===== config.mk =====
export PLATFORM = ihp-sg13g2
export DESIGN_NAME = i2s_dac_serializer
export DESIGN_NICKNAME = d
export VERILOG_FILES = /design/src/rtl/i2s_dac_serializer.sv
export SDC_FILE = /design/constraint.sdc
export NUM_CORES = 1
export LEC_CHECK = 0
export BUFFER_PORTS_ARGS = -buffer_cell sg13g2_buf_2
export CORE_MARGIN = 25
export CORE_UTILIZATION = 25
export DETAILED_ROUTE_END_ITERATION = 7
export GPL_TIMING_DRIVEN = 0
export SYNTH_ARGS = -nofsm -noshare
export SYNTH_HDL_FRONTEND = slang
export SYNTH_SLANG_ARGS = --single-unit

===== constraint.sdc =====
create_clock -name CLOCK_50 -period 2.85 [get_ports CLOCK_50]
set_input_delay 0.57 -clock CLOCK_50 [delete_from_list [all_inputs] [get_ports CLOCK_50]]
set_output_delay 0.57 -clock CLOCK_50 [all_outputs]
set_load 0.05 [all_outputs]

===== src/rtl/i2s_dac_serializer.sv =====
// I2S transmitter for the WM8731 DAC. The codec masters BCLK/DACLRCK; a one-pair holding
// buffer feeds each frame, and the previous pair is repeated when a frame starts empty.
module i2s_dac_serializer #(
  parameter int WIDTH       = 16,
  parameter int SYNC_STAGES = 2
) (
  input  logic             CLOCK_50,
  input  logic             RESET_N,
  input  logic [WIDTH-1:0] leftSampleIn,
  input  logic [WIDTH-1:0] rightSampleIn,
  input  logic             sample_valid,
  output logic             sample_ready,
  input  logic             AUD_BCLK,
  input  logic             AUD_DACLRCK,
  output logic             AUD_DACDAT,
  output logic             frame_start,
  output logic             underrun
);
  // state | meaning
  // IDLE  | after reset, waiting for the first left slot; output held at 0
  // LEFT  | shifting out the left sample
  // RIGHT | shifting out the right sample
  localparam logic [1:0] IDLE  = 2'd0;
  localparam logic [1:0] LEFT  = 2'd1;
  localparam logic [1:0] RIGHT = 2'd2;

  localparam int            CW      = $clog2(WIDTH + 1);
  localparam logic [CW-1:0] CNT_MAX = CW'(WIDTH);

  logic [SYNC_STAGES-1:0] bclk_sync_q, lrck_sync_q;
  logic                   bclk_prev_q, lrck_cap_q;
  logic                   bclk_s, lrck_s, bclk_fall, slot_start, left_start, right_start;

  logic [1:0]       state_q, state_d;
  logic             hold_full_q, hold_full_d;
  logic [WIDTH-1:0] hold_l_q, hold_l_d, hold_r_q, hold_r_d;
  logic [WIDTH-1:0] last_l_q, last_l_d, last_r_q, last_r_d;
  logic [WIDTH-1:0] shift_q, shift_d;
  logic [CW-1:0]    bit_cnt_q, bit_cnt_d;
  logic             dacdat_q, dacdat_d;
  logic             fs_q, fs_d, ur_q, ur_d;

  assign bclk_s      = bclk_sync_q[SYNC_STAGES-1];
  assign lrck_s      = lrck_sync_q[SYNC_STAGES-1];
  assign bclk_fall   = bclk_prev_q & ~bclk_s;
  // A slot begins when LRCK differs from the value seen at the previous falling BCLK
  assign slot_start  = bclk_fall & (lrck_s != lrck_cap_q);
  assign left_start  = slot_start & ~lrck_s;
  assign right_start = slot_start & lrck_s;

  always_ff @(posedge CLOCK_50 or negedge RESET_N) begin
    if (!RESET_N) begin
      bclk_sync_q <= '0;
      lrck_sync_q <= '0;
      bclk_prev_q <= 1'b0;
      lrck_cap_q  <= 1'b0;
    end else begin
      bclk_sync_q <= {bclk_sync_q[SYNC_STAGES-2:0], AUD_BCLK};
      lrck_sync_q <= {lrck_sync_q[SYNC_STAGES-2:0], AUD_DACLRCK};
      bclk_prev_q <= bclk_s;
      if (bclk_fall) lrck_cap_q <= lrck_s;
    end
  end

  always_comb begin
    state_d     = state_q;
    hold_full_d = hold_full_q;
    hold_l_d    = hold_l_q;
    hold_r_d    = hold_r_q;
    last_l_d    = last_l_q;
    last_r_d    = last_r_q;
    shift_d     = shift_q;
    bit_cnt_d   = bit_cnt_q;
    dacdat_d    = dacdat_q;
    fs_d        = 1'b0;
    ur_d        = 1'b0;

    if (sample_valid && !hold_full_q) begin
      hold_l_d    = leftSampleIn;
      hold_r_d    = rightSampleIn;
      hold_full_d = 1'b1;
    end

    if (left_start) begin
      state_d = LEFT;
      fs_d    = 1'b1;
      if (hold_full_q) begin
        last_l_d    = hold_l_q;
        last_r_d    = hold_r_q;
        shift_d     = hold_l_q;
        hold_full_d = 1'b0;
      end else begin
        shift_d = last_l_q;
        ur_d    = 1'b1;
      end
    end else if (right_start && state_q != IDLE) begin
      state_d = RIGHT;
      shift_d = last_r_q;
    end

    // I2S one-bit delay: the slot's first BCLK carries a 0, MSB follows on the next one
    if (slot_start) begin
      bit_cnt_d = '0;
      dacdat_d  = 1'b0;
    end else if (bclk_fall) begin
      if (state_q != IDLE && bit_cnt_q < CNT_MAX) begin
        dacdat_d  = shift_q[WIDTH-1];
        shift_d   = {shift_q[WIDTH-2:0], 1'b0};
        bit_cnt_d = bit_cnt_q + 1'b1;
      end else begin
        dacdat_d = 1'b0;
      end
    end
  end

  always_ff @(posedge CLOCK_50 or negedge RESET_N) begin
    if (!RESET_N) begin
      state_q     <= IDLE;
      hold_full_q <= 1'b0;
      hold_l_q    <= '0;
      hold_r_q    <= '0;
      last_l_q    <= '0;
      last_r_q    <= '0;
      shift_q     <= '0;
      bit_cnt_q   <= '0;
      dacdat_q    <= 1'b0;
      fs_q        <= 1'b0;
      ur_q        <= 1'b0;
    end else begin
      state_q     <= state_d;
      hold_full_q <= hold_full_d;
      hold_l_q    <= hold_l_d;
      hold_r_q    <= hold_r_d;
      last_l_q    <= last_l_d;
      last_r_q    <= last_r_d;
      shift_q     <= shift_d;
      bit_cnt_q   <= bit_cnt_d;
      dacdat_q    <= dacdat_d;
      fs_q        <= fs_d;
      ur_q        <= ur_d;
    end
  end

  assign sample_ready = ~hold_full_q;
  assign AUD_DACDAT   = dacdat_q;
  assign frame_start  = fs_q;
  assign underrun     = ur_q;

endmodule


===== ihp-sg13g2_excerpts/config.mk =====
# From ihp-sg13g2/config.mk (excerpt)
# The design's config.mk overrides what is set with ?=.
export DONT_USE_CELLS += \
sg13g2_lgcp_1 \
sg13g2_sighold \
sg13g2_slgcp_1 \
sg13g2_dfrbp_2
export CORE_MARGIN ?= 17.5
export PLACE_DENSITY ?= 0.65
export MIN_ROUTING_LAYER    ?= Metal2
export MAX_ROUTING_LAYER    ?= Metal5

===== ihp-sg13g2_excerpts/tech.lef =====
# From ihp-sg13g2/lef/sg13g2_tech.lef (excerpt)
LAYER Metal1
  TYPE ROUTING ;
  DIRECTION HORIZONTAL ;
  PITCH 0.42 ;
  WIDTH 0.16 ;
END Metal1
LAYER Metal2
  TYPE ROUTING ;
  DIRECTION VERTICAL ;
  PITCH 0.48 ;
  WIDTH 0.20 ;
END Metal2
LAYER Metal3
  TYPE ROUTING ;
  DIRECTION HORIZONTAL ;
  PITCH 0.42 ;
  WIDTH 0.20 ;
END Metal3
LAYER Metal4
  TYPE ROUTING ;
  DIRECTION VERTICAL ;
  PITCH 0.48 ;
  WIDTH 0.20 ;
END Metal4
LAYER Metal5
  TYPE ROUTING ;
  DIRECTION HORIZONTAL ;
  PITCH 0.42 ;
  WIDTH 0.20 ;
END Metal5
# From ihp-sg13g2/lef/sg13g2_stdcell.lef (excerpt)
SITE CoreSite
  CLASS CORE ;
  SIZE 0.48 BY 3.78 ;
END CoreSite

===== ihp-sg13g2_excerpts/setRC.tcl =====
# From ihp-sg13g2/setRC.tcl (excerpt)
# kohm/um and pF/um, for estimates until the routed wires are extracted.
set_layer_rc -layer Metal2 -resistance 2.53519E-03 -capacitance 1.69121E-04
set_layer_rc -layer Metal3 -resistance 1.54329E-03 -capacitance 1.82832E-04
set_layer_rc -layer Metal4 -resistance 6.31424E-04 -capacitance 1.66454E-04
set_layer_rc -layer Metal5 -resistance 6.84051E-04 -capacitance 8.57431E-05
set_wire_rc -signal -resistance 2.07259E-03 -capacitance 1.73072E-04
set_wire_rc -clock -resistance 2.48603E-03 -capacitance 1.44812E-04

===== ihp-sg13g2_excerpts/cells.lib =====
/* An excerpt, not the whole library; the values are those that the flow read. It holds, for a
   selection of cell families, the type with the most instances after synthesis of run 1. It also
   covers part of the worst setup path after layout of run 1. Some of that path's arcs have their
   delay table, with only the index points near the path's slews and loads. The other tables are
   samples, cut to their first index points. Everything else is left out. */
/* ihp-sg13g2/lib/sg13g2_stdcell_typ_1p20V_25C.lib */
library (sg13g2_stdcell_typ_1p20V_25C) {
  delay_model : table_lookup;
  capacitive_load_unit (1,pf);
  leakage_power_unit : "1pW";
  time_unit : "1ns";
  voltage_unit : "1V";
  nom_temperature : 25;
  nom_voltage : 1.2;
  operating_conditions (sg13g2_stdcell_typ_1p20V_25C) {
    process : 1;
    temperature : 25;
    voltage : 1.2;
  }
  lu_table_template (TIMING_DELAY_7x7ds1) {
    variable_1 : input_net_transition;
    variable_2 : total_output_net_capacitance;
  }
  power_lut_template (passive_POWER_7x1ds1) {
    variable_1 : input_transition_time;
  }
  cell (sg13g2_buf_1) {
    area : 7.2576;
    pin (X) {
      direction : "output";
      function : "A";
      max_capacitance : 0.3;
      timing () {
        related_pin : "A";
        timing_sense : positive_unate;
        timing_type : combinational;
        cell_rise (TIMING_DELAY_7x7ds1) {
          index_1 ("0.0186, 0.0966, 0.174, 0.3294");
          index_2 ("0.001, 0.0234, 0.039, 0.0648");
          values ( \
            "0.0497009, 0.115315, 0.158891, 0.230819", \
            "0.0829743, 0.149228, 0.192875, 0.26469", \
            "0.103788, 0.170779, 0.214343, 0.286279", \
            "0.132908, 0.202704, 0.246186, 0.317797" \
          );
        }
      }
    }
    pin (A) {
      direction : "input";
      capacitance : 0.00226339;
      rise_capacitance : 0.00229273;
      fall_capacitance : 0.00223405;
    }
  }
  cell (sg13g2_buf_2) {
    area : 9.072;
    pin (X) {
      direction : "output";
      function : "A";
      max_capacitance : 0.6;
      timing () {
        related_pin : "A";
        timing_sense : positive_unate;
        timing_type : combinational;
        cell_fall (TIMING_DELAY_7x7ds1) {
          index_1 ("0.0186, 0.0966");
          index_2 ("0.0468, 0.078");
          values ( \
            "0.122568, 0.157706", \
            "0.160149, 0.195372" \
          );
        }
      }
    }
    pin (A) {
      direction : "input";
      capacitance : 0.00261926;
      rise_capacitance : 0.002663;
      fall_capacitance : 0.00257552;
    }
  }
  cell (sg13g2_dfrbpq_1) {
    area : 48.9888;
    cell_leakage_power : 510.516;
    pin (Q) {
      direction : "output";
      function : "IQ";
      max_capacitance : 0.3;
      timing () {
        related_pin : "CLK";
        timing_sense : non_unate;
        timing_type : rising_edge;
        cell_rise (TIMING_DELAY_7x7ds1) {
          index_1 ("0.0186, 0.0966");
          index_2 ("0.001, 0.0234");
          values ( \
            "0.156312, 0.221556", \
            "0.193883, 0.259702" \
          );
        }
      }
    }
    pin (CLK) {
      direction : "input";
      capacitance : 0.00276968;
      rise_capacitance : 0.00296935;
      fall_capacitance : 0.00253673;
      internal_power () {
        rise_power (passive_POWER_7x1ds1) {
          index_1 ("0.0186, 0.0966, 0.174");
          values ( \
            "0.0110468, 0.0106605, 0.0106869" \
          );
        }
      }
    }
    pin (D) {
      direction : "input";
      capacitance : 0.00141962;
      rise_capacitance : 0.00140953;
      fall_capacitance : 0.00142972;
    }
    pin (RESET_B) {
      direction : "input";
      capacitance : 0.00508666;
      rise_capacitance : 0.00509659;
      fall_capacitance : 0.00507838;
    }
    ff (IQ,IQN) {
      clear : "RESET_B'";
      clocked_on : "CLK";
      next_state : "D";
    }
  }
  cell (sg13g2_inv_1) {
    area : 5.4432;
    pin (Y) {
      direction : "output";
      function : "!(A)";
      max_capacitance : 0.3;
      timing () {
        related_pin : "A";
        timing_sense : negative_unate;
        timing_type : combinational;
        cell_fall (TIMING_DELAY_7x7ds1) {
          index_1 ("0.0186, 0.0966");
          index_2 ("0.001, 0.0234, 0.039");
          values ( \
            "0.0198838, 0.0721482, 0.106608", \
            "0.0396842, 0.11785, 0.155482" \
          );
        }
      }
    }
    pin (A) {
      direction : "input";
      capacitance : 0.00286745;
      rise_capacitance : 0.0029192;
      fall_capacitance : 0.00281571;
    }
  }
  cell (sg13g2_mux2_1) {
    area : 18.144;
    cell_leakage_power : 246.339;
    pin (X) {
      direction : "output";
      function : "(!S*A0)+(S*A1)";
      max_capacitance : 0.3;
    }
    pin (A0) {
      direction : "input";
      capacitance : 0.00278055;
      rise_capacitance : 0.00282301;
      fall_capacitance : 0.00273808;
    }
    pin (A1) {
      direction : "input";
      capacitance : 0.00288461;
      rise_capacitance : 0.0029269;
      fall_capacitance : 0.00284232;
    }
    pin (S) {
      direction : "input";
      capacitance : 0.00505031;
      rise_capacitance : 0.00509659;
      fall_capacitance : 0.00500403;
    }
  }
  cell (sg13g2_nor2_1) {
    area : 7.2576;
    cell_leakage_power : 82.9235;
    pin (Y) {
      direction : "output";
      function : "!(A+B)";
      max_capacitance : 0.3;
    }
    pin (A) {
      direction : "input";
      capacitance : 0.00304068;
      rise_capacitance : 0.00301218;
      fall_capacitance : 0.00306918;
    }
    pin (B) {
      direction : "input";
      capacitance : 0.00291906;
      rise_capacitance : 0.00299277;
      fall_capacitance : 0.00284534;
    }
  }
}

Use of the excerpt's cells after synthesis of run 1:

Cells by type
* dfrbpq_1: number 97, total area 4751.9 um^2
* mux2_1: number 66, total area 1197.5 um^2
* nor2_1: number 23, total area 166.9 um^2
* inv_1: number 9, total area 49.0 um^2
* buf_2: number 8, total area 72.6 um^2
* buf_1: number 7, total area 50.8 um^2
* types not in the excerpt (22): number 114, total area 1244.1 um^2
* total: number 324, total area 7532.8 um^2

Slew, load and delay along the final worst setup path of run 1:

With extracted wires. A load is pins plus wire; the timer also models wire resistance, so a delay can differ from the table's value at that load.

* path kind: register -> output
* clock arrival at the launching flip-flop: 0.2916 ns

Arc by arc
* dfrbpq_1: arc CLK to Q, transitions rise to rise, input wire delay 0.0000 ns, slew at the input 0.0286 ns, fanout 1, output load 0.0031 pF, arc delay 0.1672 ns
* buf_1: arc A to X, transitions rise to rise, input wire delay 0.0000 ns, slew at the input 0.0246 ns, fanout 2, output load 0.0067 pF, arc delay 0.0689 ns
* buf_1: arc A to X, transitions rise to rise, input wire delay 0.0000 ns, slew at the input 0.0363 ns, fanout 8, output load 0.0409 pF, arc delay 0.1715 ns
* buf_1: arc A to X, transitions rise to rise, input wire delay 0.0006 ns, slew at the input 0.1717 ns, fanout 3, output load 0.0181 pF, arc delay 0.1540 ns
* inv_1: arc A to Y, transitions rise to fall, input wire delay 0.0003 ns, slew at the input 0.0832 ns, fanout 1, output load 0.0040 pF, arc delay 0.0462 ns
* buf_2: arc A to X, transitions fall to fall, input wire delay 0.0000 ns, slew at the input 0.0303 ns, fanout 1, output load 0.0580 pF, arc delay 0.1395 ns

* data arrival time: 1.0421 ns
* data required time: 2.2800 ns
* path slack: 1.2379 ns

==> results of run 1 <==
[report_power, final]
group / total (uW) / switching (uW) / internal, uW
Clock: 1270 / 410 / 855
Sequential: 2790 / 208 / 2580
Combinational: 592 / 227 / 365
[worst max-delay path, delay by kind of cell (launching register included)]
kind | cells | cell delay (ns)
flops | 1 | 0.17
buf+inv | 5 | 0.58
[metal layers]
layer	GRT usage	up-vias
Metal1	-	1435
Metal2	0.09159	1237
Metal3	0.06006	67
Metal4	0	0
Metal5	0	-
[stage by stage]
stage          setup WS [ns]  instances  hold slack [ns]  cell area, sq um  power (uW)
2_1_floorplan          1.609        324           0.1836              7533        3183
3_3_place_gp          0.8863        364           0.1876              7896        3363
3_5_place_dp           1.182        401           0.1866              8165        3402
4_1_cts                1.197        433           0.1934              8996        4679
5_1_grt                1.138        433           0.1992              8996        4834
6_report               1.238        433           0.1923              8996        4645
[logic make-up (layout without fill, tap and decap cells)]
family / Yosys count / count (layout) / synth area share
XOR/XNOR: 5 / 5 / 0.009635
AO/OA/AOI/OAI: 53 / 53 / 0.07869
buffers and inverters: 31 / 140 / 0.03758
multiplexers: 66 / 66 / 0.1590
flip-flops: 97 / 97 / 0.6308
AND/OR/NAND/NOR: 72 / 72 / 0.08430
[placed cells by master (no fill, tap or decap), drive strengths merged]
| cell type | Yosys | layout |
|---|---|---|
| a21o | 1 | 1 |
| a21oi | 3 | 3 |
| a221oi | 15 | 15 |
| a22oi | 15 | 15 |
| and2 | 16 | 16 |
| buf | 22 | 116 |
| dfrbpq | 97 | 97 |
| inv | 9 | 24 |
| mux2 | 66 | 66 |
| nand2 | 3 | 3 |
| nand2b | 16 | 16 |
| nand3 | 2 | 2 |
| nand4 | 3 | 3 |
| nor2 | 23 | 23 |
| nor2b | 4 | 4 |
| nor3 | 2 | 2 |
| nor4 | 1 | 1 |
| o21ai | 19 | 19 |
| or2 | 1 | 1 |
| or4 | 1 | 1 |
| xnor2 | 3 | 3 |
| xor2 | 2 | 2 |
[state kept, by name (all words and copies together) (netlist names), 2 cells and up]
| signal | flops |
|---|---|
| hold_r_q | 16 |
| lrck_sync_q | 2 |
| state_q | 2 |
| last_l_q | 16 |
| bit_cnt_q | 5 |
| hold_l_q | 16 |
| last_r_q | 16 |
| shift_q | 16 |
| bclk_sync_q | 2 |
[path summary, 6_finish.rpt]
kind	startpoint	endpoint	slack [ns]	cells after the start
worst max-delay path	hold_full_q	sample_ready	1.24	5
worst min-delay path	bclk_sync_q[0]	bclk_sync_q[1]	0.19	0
worst max register to register	bclk_prev_q	shift_q[8]	1.30	9
worst min register to register	bclk_sync_q[0]	bclk_sync_q[1]	0.19	0
max in group asynchronous	RESET_N	last_r_q[7]	1.75	4
min in group asynchronous	RESET_N	last_l_q[7]	0.59	2
[layout make-up]
cell class | instances | share of cell area
sequential | 97 | 0.5282
clock buffer | 17 | 0.08330
timing repair buffer | 77 | 0.07019
buffer | 22 | 0.02602
inverter | 9 | 0.005446
multi-input combinational | 196 | 0.2777
clock inverter | 15 | 0.009076
==> results.sh, run 1 <==
export IMPL_viasPerCell=6.326
export IMPL_start_util=0.2563
export IMPL_drc=0
export IMPL_drv_fanout=1
export IMPL_drive_gt1_frac=0.1732
export IMPL_routedWlPerCell_microns=31.41
export IMPL_skew_ns=0.005689
export IMPL_dr_wl_metal4_microns=499
export IMPL_dr_wl_metal3_microns=6215
export IMPL_synth_top_area_frac=0.6308
export IMPL_yosysTopAreaCell="dfrbpq_1"
export IMPL_grtUsageTotal=0.03710
export IMPL_violations="max-fanout violations"
export IMPL_cts_sinks=97
export IMPL_highest_layer="Metal4"
export IMPL_slowest_delay_ns=0.17
export IMPL_rows=45
export IMPL_nFillCells=1897
export IMPL_cp_common_cell="buf_1"
export IMPL_syn2layout_area_growth_pct=19.41
export IMPL_yosys_warnings=1
export IMPL_min_path_type="flop to flop"
export IMPL_crit_slowest_cell="dfrbpq_1"
export IMPL_max_freq_mhz=620.3
export IMPL_grt_pass1_vias=3026
export IMPL_setup_viol=0
export IMPL_power_leakage_uw=1.335
export IMPL_cts_root_buf="buf_8"
export IMPL_antenna_left=0
export IMPL_cp_end_kind="output port"
export IMPL_drv_slew=0
export IMPL_seq_area_frac_synth=0.6308
export IMPL_h_tree_depth=4
export IMPL_hold_buffers=0
export IMPL_die_y_microns=223.6
export IMPL_post_synth_top_count_cell="dfrbpq_1"
export IMPL_crit_chain="buf_1, buf_1, buf_1, inv_1, buf_2"
export IMPL_synth_ff_latch_count=97
export IMPL_seqCellArea_sq_um=4752
export IMPL_crit_required_ns=2.28
export IMPL_dr_pass1_iters=4
export IMPL_hpwl_microns=10700
export IMPL_path_class="flop to output port"
export IMPL_synth_avg_cell_area_sq_um=23.25
export IMPL_io_pins=41
export IMPL_drtIter0Drc=164
export IMPL_finish_utilization=0.3060
export IMPL_synthFlopType="dfrbpq_1"
export IMPL_core_sq_um=29390
export IMPL_finalHoldViolations=0
export IMPL_insertion_delay_ns=0.29
export IMPL_metal2_length_microns=6884
export IMPL_die_area_sq_um=49990
export IMPL_ys_top_cells_by_count="dfrbpq_1 (97), mux2_1 (66), nor2_1 (23)"
export IMPL_multi_input_area_sq_um=2498
export IMPL_syn_num_nets=361
export IMPL_antenna_found_initial=0
export IMPL_cts_tree="built"
export IMPL_gp_congestion=0.4713
export IMPL_diodes=0
export IMPL_grt_start_max_net_pins=17
export IMPL_wirelength_microns=13600
export IMPL_finalCritPeriodShare=0.5656
export IMPL_netlist_top_cells_area="dfrbpq_1 (63%), mux2_1 (16%), a221oi_1 (2.9%), o21ai_1 (2.3%), nor2_1 (2.2%)"
export IMPL_maxCapViolCount=0
export IMPL_cts_made_buffers=17
export IMPL_synth_area_sq_um=7533
export IMPL_cellPowerDensity_nw_per_um2=516.3
export IMPL_cp_max_fo=8
export IMPL_n_tap_cell=0
export IMPL_grt_pass1_wl_microns=20920
export IMPL_outcome="finished, violations left"
export IMPL_die_w_microns=223.6
export IMPL_nNetsFinal=457
export IMPL_rsz0062_at_grt="no"
export IMPL_ir_drop_mv=4.120
export IMPL_vias=2739
export IMPL_cts_resized=0
export IMPL_postCtsSetupBuffers=0
export IMPL_clk_pin_slew_ns=0.03
export IMPL_yosysUniqueCellTypes=28
export IMPL_clk_path_buf_depth=2
export IMPL_gr_total_overflow=0
export IMPL_worst_pin_slew_ns=0.2612
export IMPL_syn_inst=324
export IMPL_arrival_ns=1.04
export IMPL_relSlewSlack=0.8958
export IMPL_min_period_ns=1.612
export IMPL_port_buffers=40
export IMPL_finalSetupTns_ns=0
export IMPL_startpoint_type="flop"
No activity file was read; power rests on OpenSTA's default activity.
==> run 2: changes to the inputs <==
- clock period: 2.85 -> 1.4 ns (I/O delays scaled with it)
==> results.sh, run 2 (synthesized netlist as in run 1, its figures left out) <==
export IMPL_outcome="finished, violations left"
export IMPL_violations="max-fanout violations"
export IMPL_die_w_microns=223.6
export IMPL_crit_slowest_cell="dfrbpq_1"
export IMPL_syn2layout_area_growth_pct=20.88
export IMPL_relSlewSlack=0.8956
export IMPL_insertion_delay_ns=0.30
export IMPL_hold_buffers=0
export IMPL_multi_input_area_sq_um=2506
export IMPL_gp_congestion=0.4713
export IMPL_start_util=0.2563
export IMPL_nNetsFinal=467
export IMPL_cts_tree="built"
export IMPL_p_total_uw=9505
export IMPL_rows=45
export IMPL_startpoint_type="flop"
export IMPL_power_leakage_uw=1.329
export IMPL_n_tap_cell=0
export IMPL_finalHoldViolations=0
export IMPL_cellPowerDensity_nw_per_um2=1044
export IMPL_fin_cells=443
export IMPL_cts_made_buffers=17
export IMPL_placed_cells=401
export IMPL_drtIter0Drc=132
export IMPL_cts_root_buf="buf_8"
export IMPL_layout_common_cells="dfrbpq_1 (95), mux2_1 (66), buf_2 (55)"
export IMPL_grt_pass1_vias=3023
export IMPL_antenna_left=0
export IMPL_grt_pass1_wl_microns=20960
export IMPL_grtUsageTotal=0.03722
export IMPL_port_buffers=40
export IMPL_max_freq_mhz=749.6
export IMPL_cp_end_kind="flop"
export IMPL_hp_start="AUD_BCLK"
export IMPL_rr_startpoint="state_q[1]"
export IMPL_arrival_ns=1.48
export IMPL_diodes=0
export IMPL_crit_required_ns=1.55
export IMPL_clk_path_buf_depth=2
export IMPL_wirelength_microns=13810
export IMPL_h_tree_depth=4
export IMPL_routedWlPerCell_microns=31.17
export IMPL_final_common_cell="dfrbpq_1"
export IMPL_grt_start_max_net_pins=17
export IMPL_drv_fanout=1
export IMPL_cts_sinks=97
export IMPL_antenna_found_initial=0
export IMPL_cp_max_fo=8
export IMPL_finalCritPeriodShare=0.9529
export IMPL_ir_drop_mv=8.605
export IMPL_core_sq_um=29390
export IMPL_viasPerCell=6.205
export IMPL_slowest_delay_ns=0.20
export IMPL_setup_viol=0
export IMPL_drv_slew=0
export IMPL_gr_total_overflow=0
export IMPL_clk_pin_slew_ns=0.03
export IMPL_whs_ns=0.07241
export IMPL_hpwl_microns=10700
export IMPL_worst_pin_slew_ns=0.2616
export IMPL_dr_pass1_iters=4
export IMPL_io_pins=41
export IMPL_skew_ns=0.005801
export IMPL_drive_gt1_frac=0.1986
export IMPL_die_y_microns=223.6
export IMPL_min_path_type="primary input to flop"
export IMPL_vias=2749
export IMPL_path_class="flop to flop"
export IMPL_maxCapViolCount=0
export IMPL_startpoint="state_q[1]"
export IMPL_cp_common_cell="buf_2"
export IMPL_min_period_ns=1.334
export IMPL_seqCellArea_sq_um=4756
export IMPL_drc=0
export IMPL_crit_chain="nor2_2, or4_1, buf_4, buf_2, buf_2, buf_2, a22oi_1, a221oi_1"
export IMPL_die_area_sq_um=49990
export IMPL_nFillCells=1895
[run 2: critical path: cells and delay by family (launching register included)]
| family | cells | cell delay (ns) |
|---|---|---|
| flops | 1 | 0.20 |
| simple gates | 2 | 0.26 |
| buf+inv | 4 | 0.47 |
| compound gates | 2 | 0.26 |
[run 2: power by group]
part	switching (uW)	total (uW)	internal, uW
clock network	840	2580	1740
registers	434	5680	5250
logic	479	1240	759
[run 2: cell type report]
type                       count  area share
sequential                    97      0.5222
clock buffer                  17     0.08229
inverter                       9    0.005380
timing repair buffer          87     0.08029
multi-input combinational    196      0.2752
clock inverter                15    0.008966
buffer                        22     0.02570
[run 2: path summary, 6_finish.rpt]
kind | to | slack (ns) | cells past startpoint
max in group asynchronous | last_r_q[7] | 0.59 | 4
min reg2reg | bclk_sync_q[1] | 0.19 | 0
min in group asynchronous | last_l_q[7] | 0.30 | 2
max | shift_q[8] | 0.07 | 8
max reg2reg | shift_q[8] | 0.07 | 8
min | bclk_sync_q[0] | 0.07 | 1
[run 2: timing repair]
item / in CTS / in global routing
setup buffers: 0 / 10
endpoints found under the setup margin: 11 / 12
pin swaps: 1 / 4
resized for setup: 8 / 7
[run 2: metal layers]
layer   vias up  global-route usage  wire length, microns
Metal4        0                   0                   241
Metal3       36             0.06006                  6256
Metal1     1452                   -                     -
Metal5        -                   0                     0
Metal2     1261             0.09211                  7310
[run 2: stage by stage]
| step | cell area (sq um) | setup slack (ns) | util | setup TNS, ns |
|---|---|---|---|---|
| global placement | 7896 | -0.2737 | 0.2686 | -24.93 |
| global route | 9106 | -0.01253 | 0.3098 | -0.04686 |
| floorplan | 7533 | 0.3606 | - | 0 |
| detailed placement | 8165 | -0.1455 | 0.2778 | -1.364 |
| CTS | 9012 | 0.02165 | 0.3066 | 0 |
| finish | 9106 | 0.06596 | 0.3098 | 0 |
==> run 3: changes to the inputs <==
- RECOVER_POWER: default -> 50
==> results.sh, run 3 (synthesized netlist as in run 1, its figures left out) <==
export IMPL_outcome="finished, violations left"
export IMPL_violations="max-fanout violations"
export IMPL_die_area_sq_um=49990
export IMPL_clk_path_buf_depth=2
export IMPL_multi_input_area_sq_um=2506
export IMPL_finalHoldViolations=0
export IMPL_fin_cells=443
export IMPL_viasPerCell=6.230
export IMPL_io_pins=41
export IMPL_die_y_microns=223.6
export IMPL_ir_drop_mv=8.606
export IMPL_die_w_microns=223.6
export IMPL_finalSetupTns_ns=0
export IMPL_start_util=0.2563
export IMPL_grtUsagemetal2=0.09211
export IMPL_cts_tree="built"
export IMPL_grt_pass1_wl_microns=20960
export IMPL_vias=2760
export IMPL_layout_common_cells="dfrbpq_1 (95), mux2_1 (66), buf_2 (54)"
export IMPL_max_freq_mhz=748.8
export IMPL_final_cell_area_sq_um=9105
export IMPL_seqCellArea_sq_um=4756
export IMPL_placed_cells=401
export IMPL_drv_slew=0
export IMPL_netSwitchingPower_uw=1753
export IMPL_nNetsFinal=467
export IMPL_maxCapViolCount=0
export IMPL_final_common_cell="dfrbpq_1"
export IMPL_h_tree_depth=4
export IMPL_drive_gt1_frac=0.1964
export IMPL_syn2layout_area_growth_pct=20.86
export IMPL_finish_utilization=0.3098
export IMPL_setup_viol=0
export IMPL_path_class="flop to flop"
export IMPL_rows=45
export IMPL_grt_pass1_vias=3023
export IMPL_n_tap_cell=0
export IMPL_use_metal3=0.06006
export IMPL_whs_ns=0.07239
export IMPL_pwr_share_clk=0.272
export IMPL_cellPowerDensity_nw_per_um2=1044
export IMPL_pwr_share_comb=0.130
export IMPL_wirelength_microns=13800
export IMPL_p_int_uw=7750
export IMPL_routedWlPerCell_microns=31.16
export IMPL_skew_ns=0.005784
export IMPL_drv_fanout=1
export IMPL_dr_pass1_iters=4
export IMPL_worst_pin_slew_ns=0.2551
export IMPL_core_sq_um=29390
export IMPL_gr_total_overflow=0
export IMPL_seq_power_share=0.598
export IMPL_port_buffers=40
export IMPL_grtUsagemetal4=0
export IMPL_gp_congestion=0.4713
export IMPL_cts_root_buf="buf_8"
export IMPL_min_path_type="primary input to flop"
export IMPL_place_area_sq_um=8165
export IMPL_grtUsageTotal=0.03722
export IMPL_cts_made_buffers=17
export IMPL_crit_required_ns=1.55
export IMPL_hpwl_microns=10700
export IMPL_antenna_left=0
export IMPL_grt_start_max_net_pins=17
export IMPL_diodes=0
export IMPL_cp_max_fo=8
export IMPL_finalCritPeriodShare=0.9539
export IMPL_grt_busiest_layer="Metal2"
export IMPL_antenna_found_initial=0
export IMPL_cts_sinks=97
export IMPL_drc=0
export IMPL_nFillCells=1895
export IMPL_drtIter0Drc=132
export IMPL_min_period_ns=1.335
export IMPL_startpoint_type="flop"
export IMPL_clk_pin_slew_ns=0.03
export IMPL_cp_end_kind="flop"
export IMPL_insertion_delay_ns=0.30
export IMPL_switching_share=0.1845
export IMPL_relSlewSlack=0.8982
export IMPL_power_leakage_uw=1.329
export IMPL_arrival_ns=1.48
## run 3: cell types whose count changed in the layout (fill, tap and decap cells not counted)
cell and delta:
buf_1 +1, buf_2 -1
## run 3: per-layer routing
metal / share of wire / wire [microns] / vias up
Metal1: - / - / 1452
Metal2: 0.53 / 7335 / 1262
Metal3: 0.45 / 6226 / 41
Metal4: 0.016 / 215 / 5
Metal5: 0.0018 / 25 / -
## run 3: repair_timing
action	CTS	global route
hold buffers	0	0
setup endpoints to repair	11	12
setup buffers	0	10
gates resized for setup	8	7
pin swaps	1	4
endpoints found under the hold margin	0	0
## run 3: final timing paths
check | slack, ns | cells past startpoint | startpoint | end
min in group asynchronous | 0.34 | 2 | RESET_N | last_l_q[7]
worst min-delay path | 0.07 | 1 | AUD_BCLK | bclk_sync_q[0]
worst max register to register | 0.06 | 8 | state_q[1] | shift_q[8]
worst max-delay path | 0.06 | 8 | state_q[1] | shift_q[8]
max in group asynchronous | 0.55 | 4 | RESET_N | last_r_q[7]
worst min register to register | 0.19 | 0 | bclk_sync_q[0] | bclk_sync_q[1]
## run 3: worst max-delay path, cell delays in order, from the launching register on
cell	delay (ns)
dfrbpq_1	0.20
nor2_2	0.14
or4_1	0.12
buf_4	0.09
buf_2	0.13
buf_2	0.12
buf_2	0.13
a22oi_1	0.09
a221oi_1	0.17
## run 3: metrics by stage
step / total power (uW) / setup slack (ns)
floorplan: 6480 / 0.3606
global placement: 6845 / -0.2737
detailed placement: 6925 / -0.1455
CTS: 9534 / 0.02165
global route: 9870 / -0.01253
finish: 9505 / 0.06454
## run 3: power by group through the flow
stage	clock network [uW]	logic, uW	registers [uW]
after floorplan	0	919	5560
after global placement	0	1150	5700
after detailed placement	0	1210	5720
after CTS	2610	1220	5700
after global routing	2730	1360	5780
final	2580	1240	5680
## run 3: area by class of cell
type | count | area share
Sequential cell | 97 | 0.5223
Multi-Input combinational cell | 196 | 0.2752
Clock buffer | 17 | 0.08230
Timing Repair Buffer | 87 | 0.08011
Buffer | 22 | 0.02571
Clock inverter | 15 | 0.008968
Inverter | 9 | 0.005381
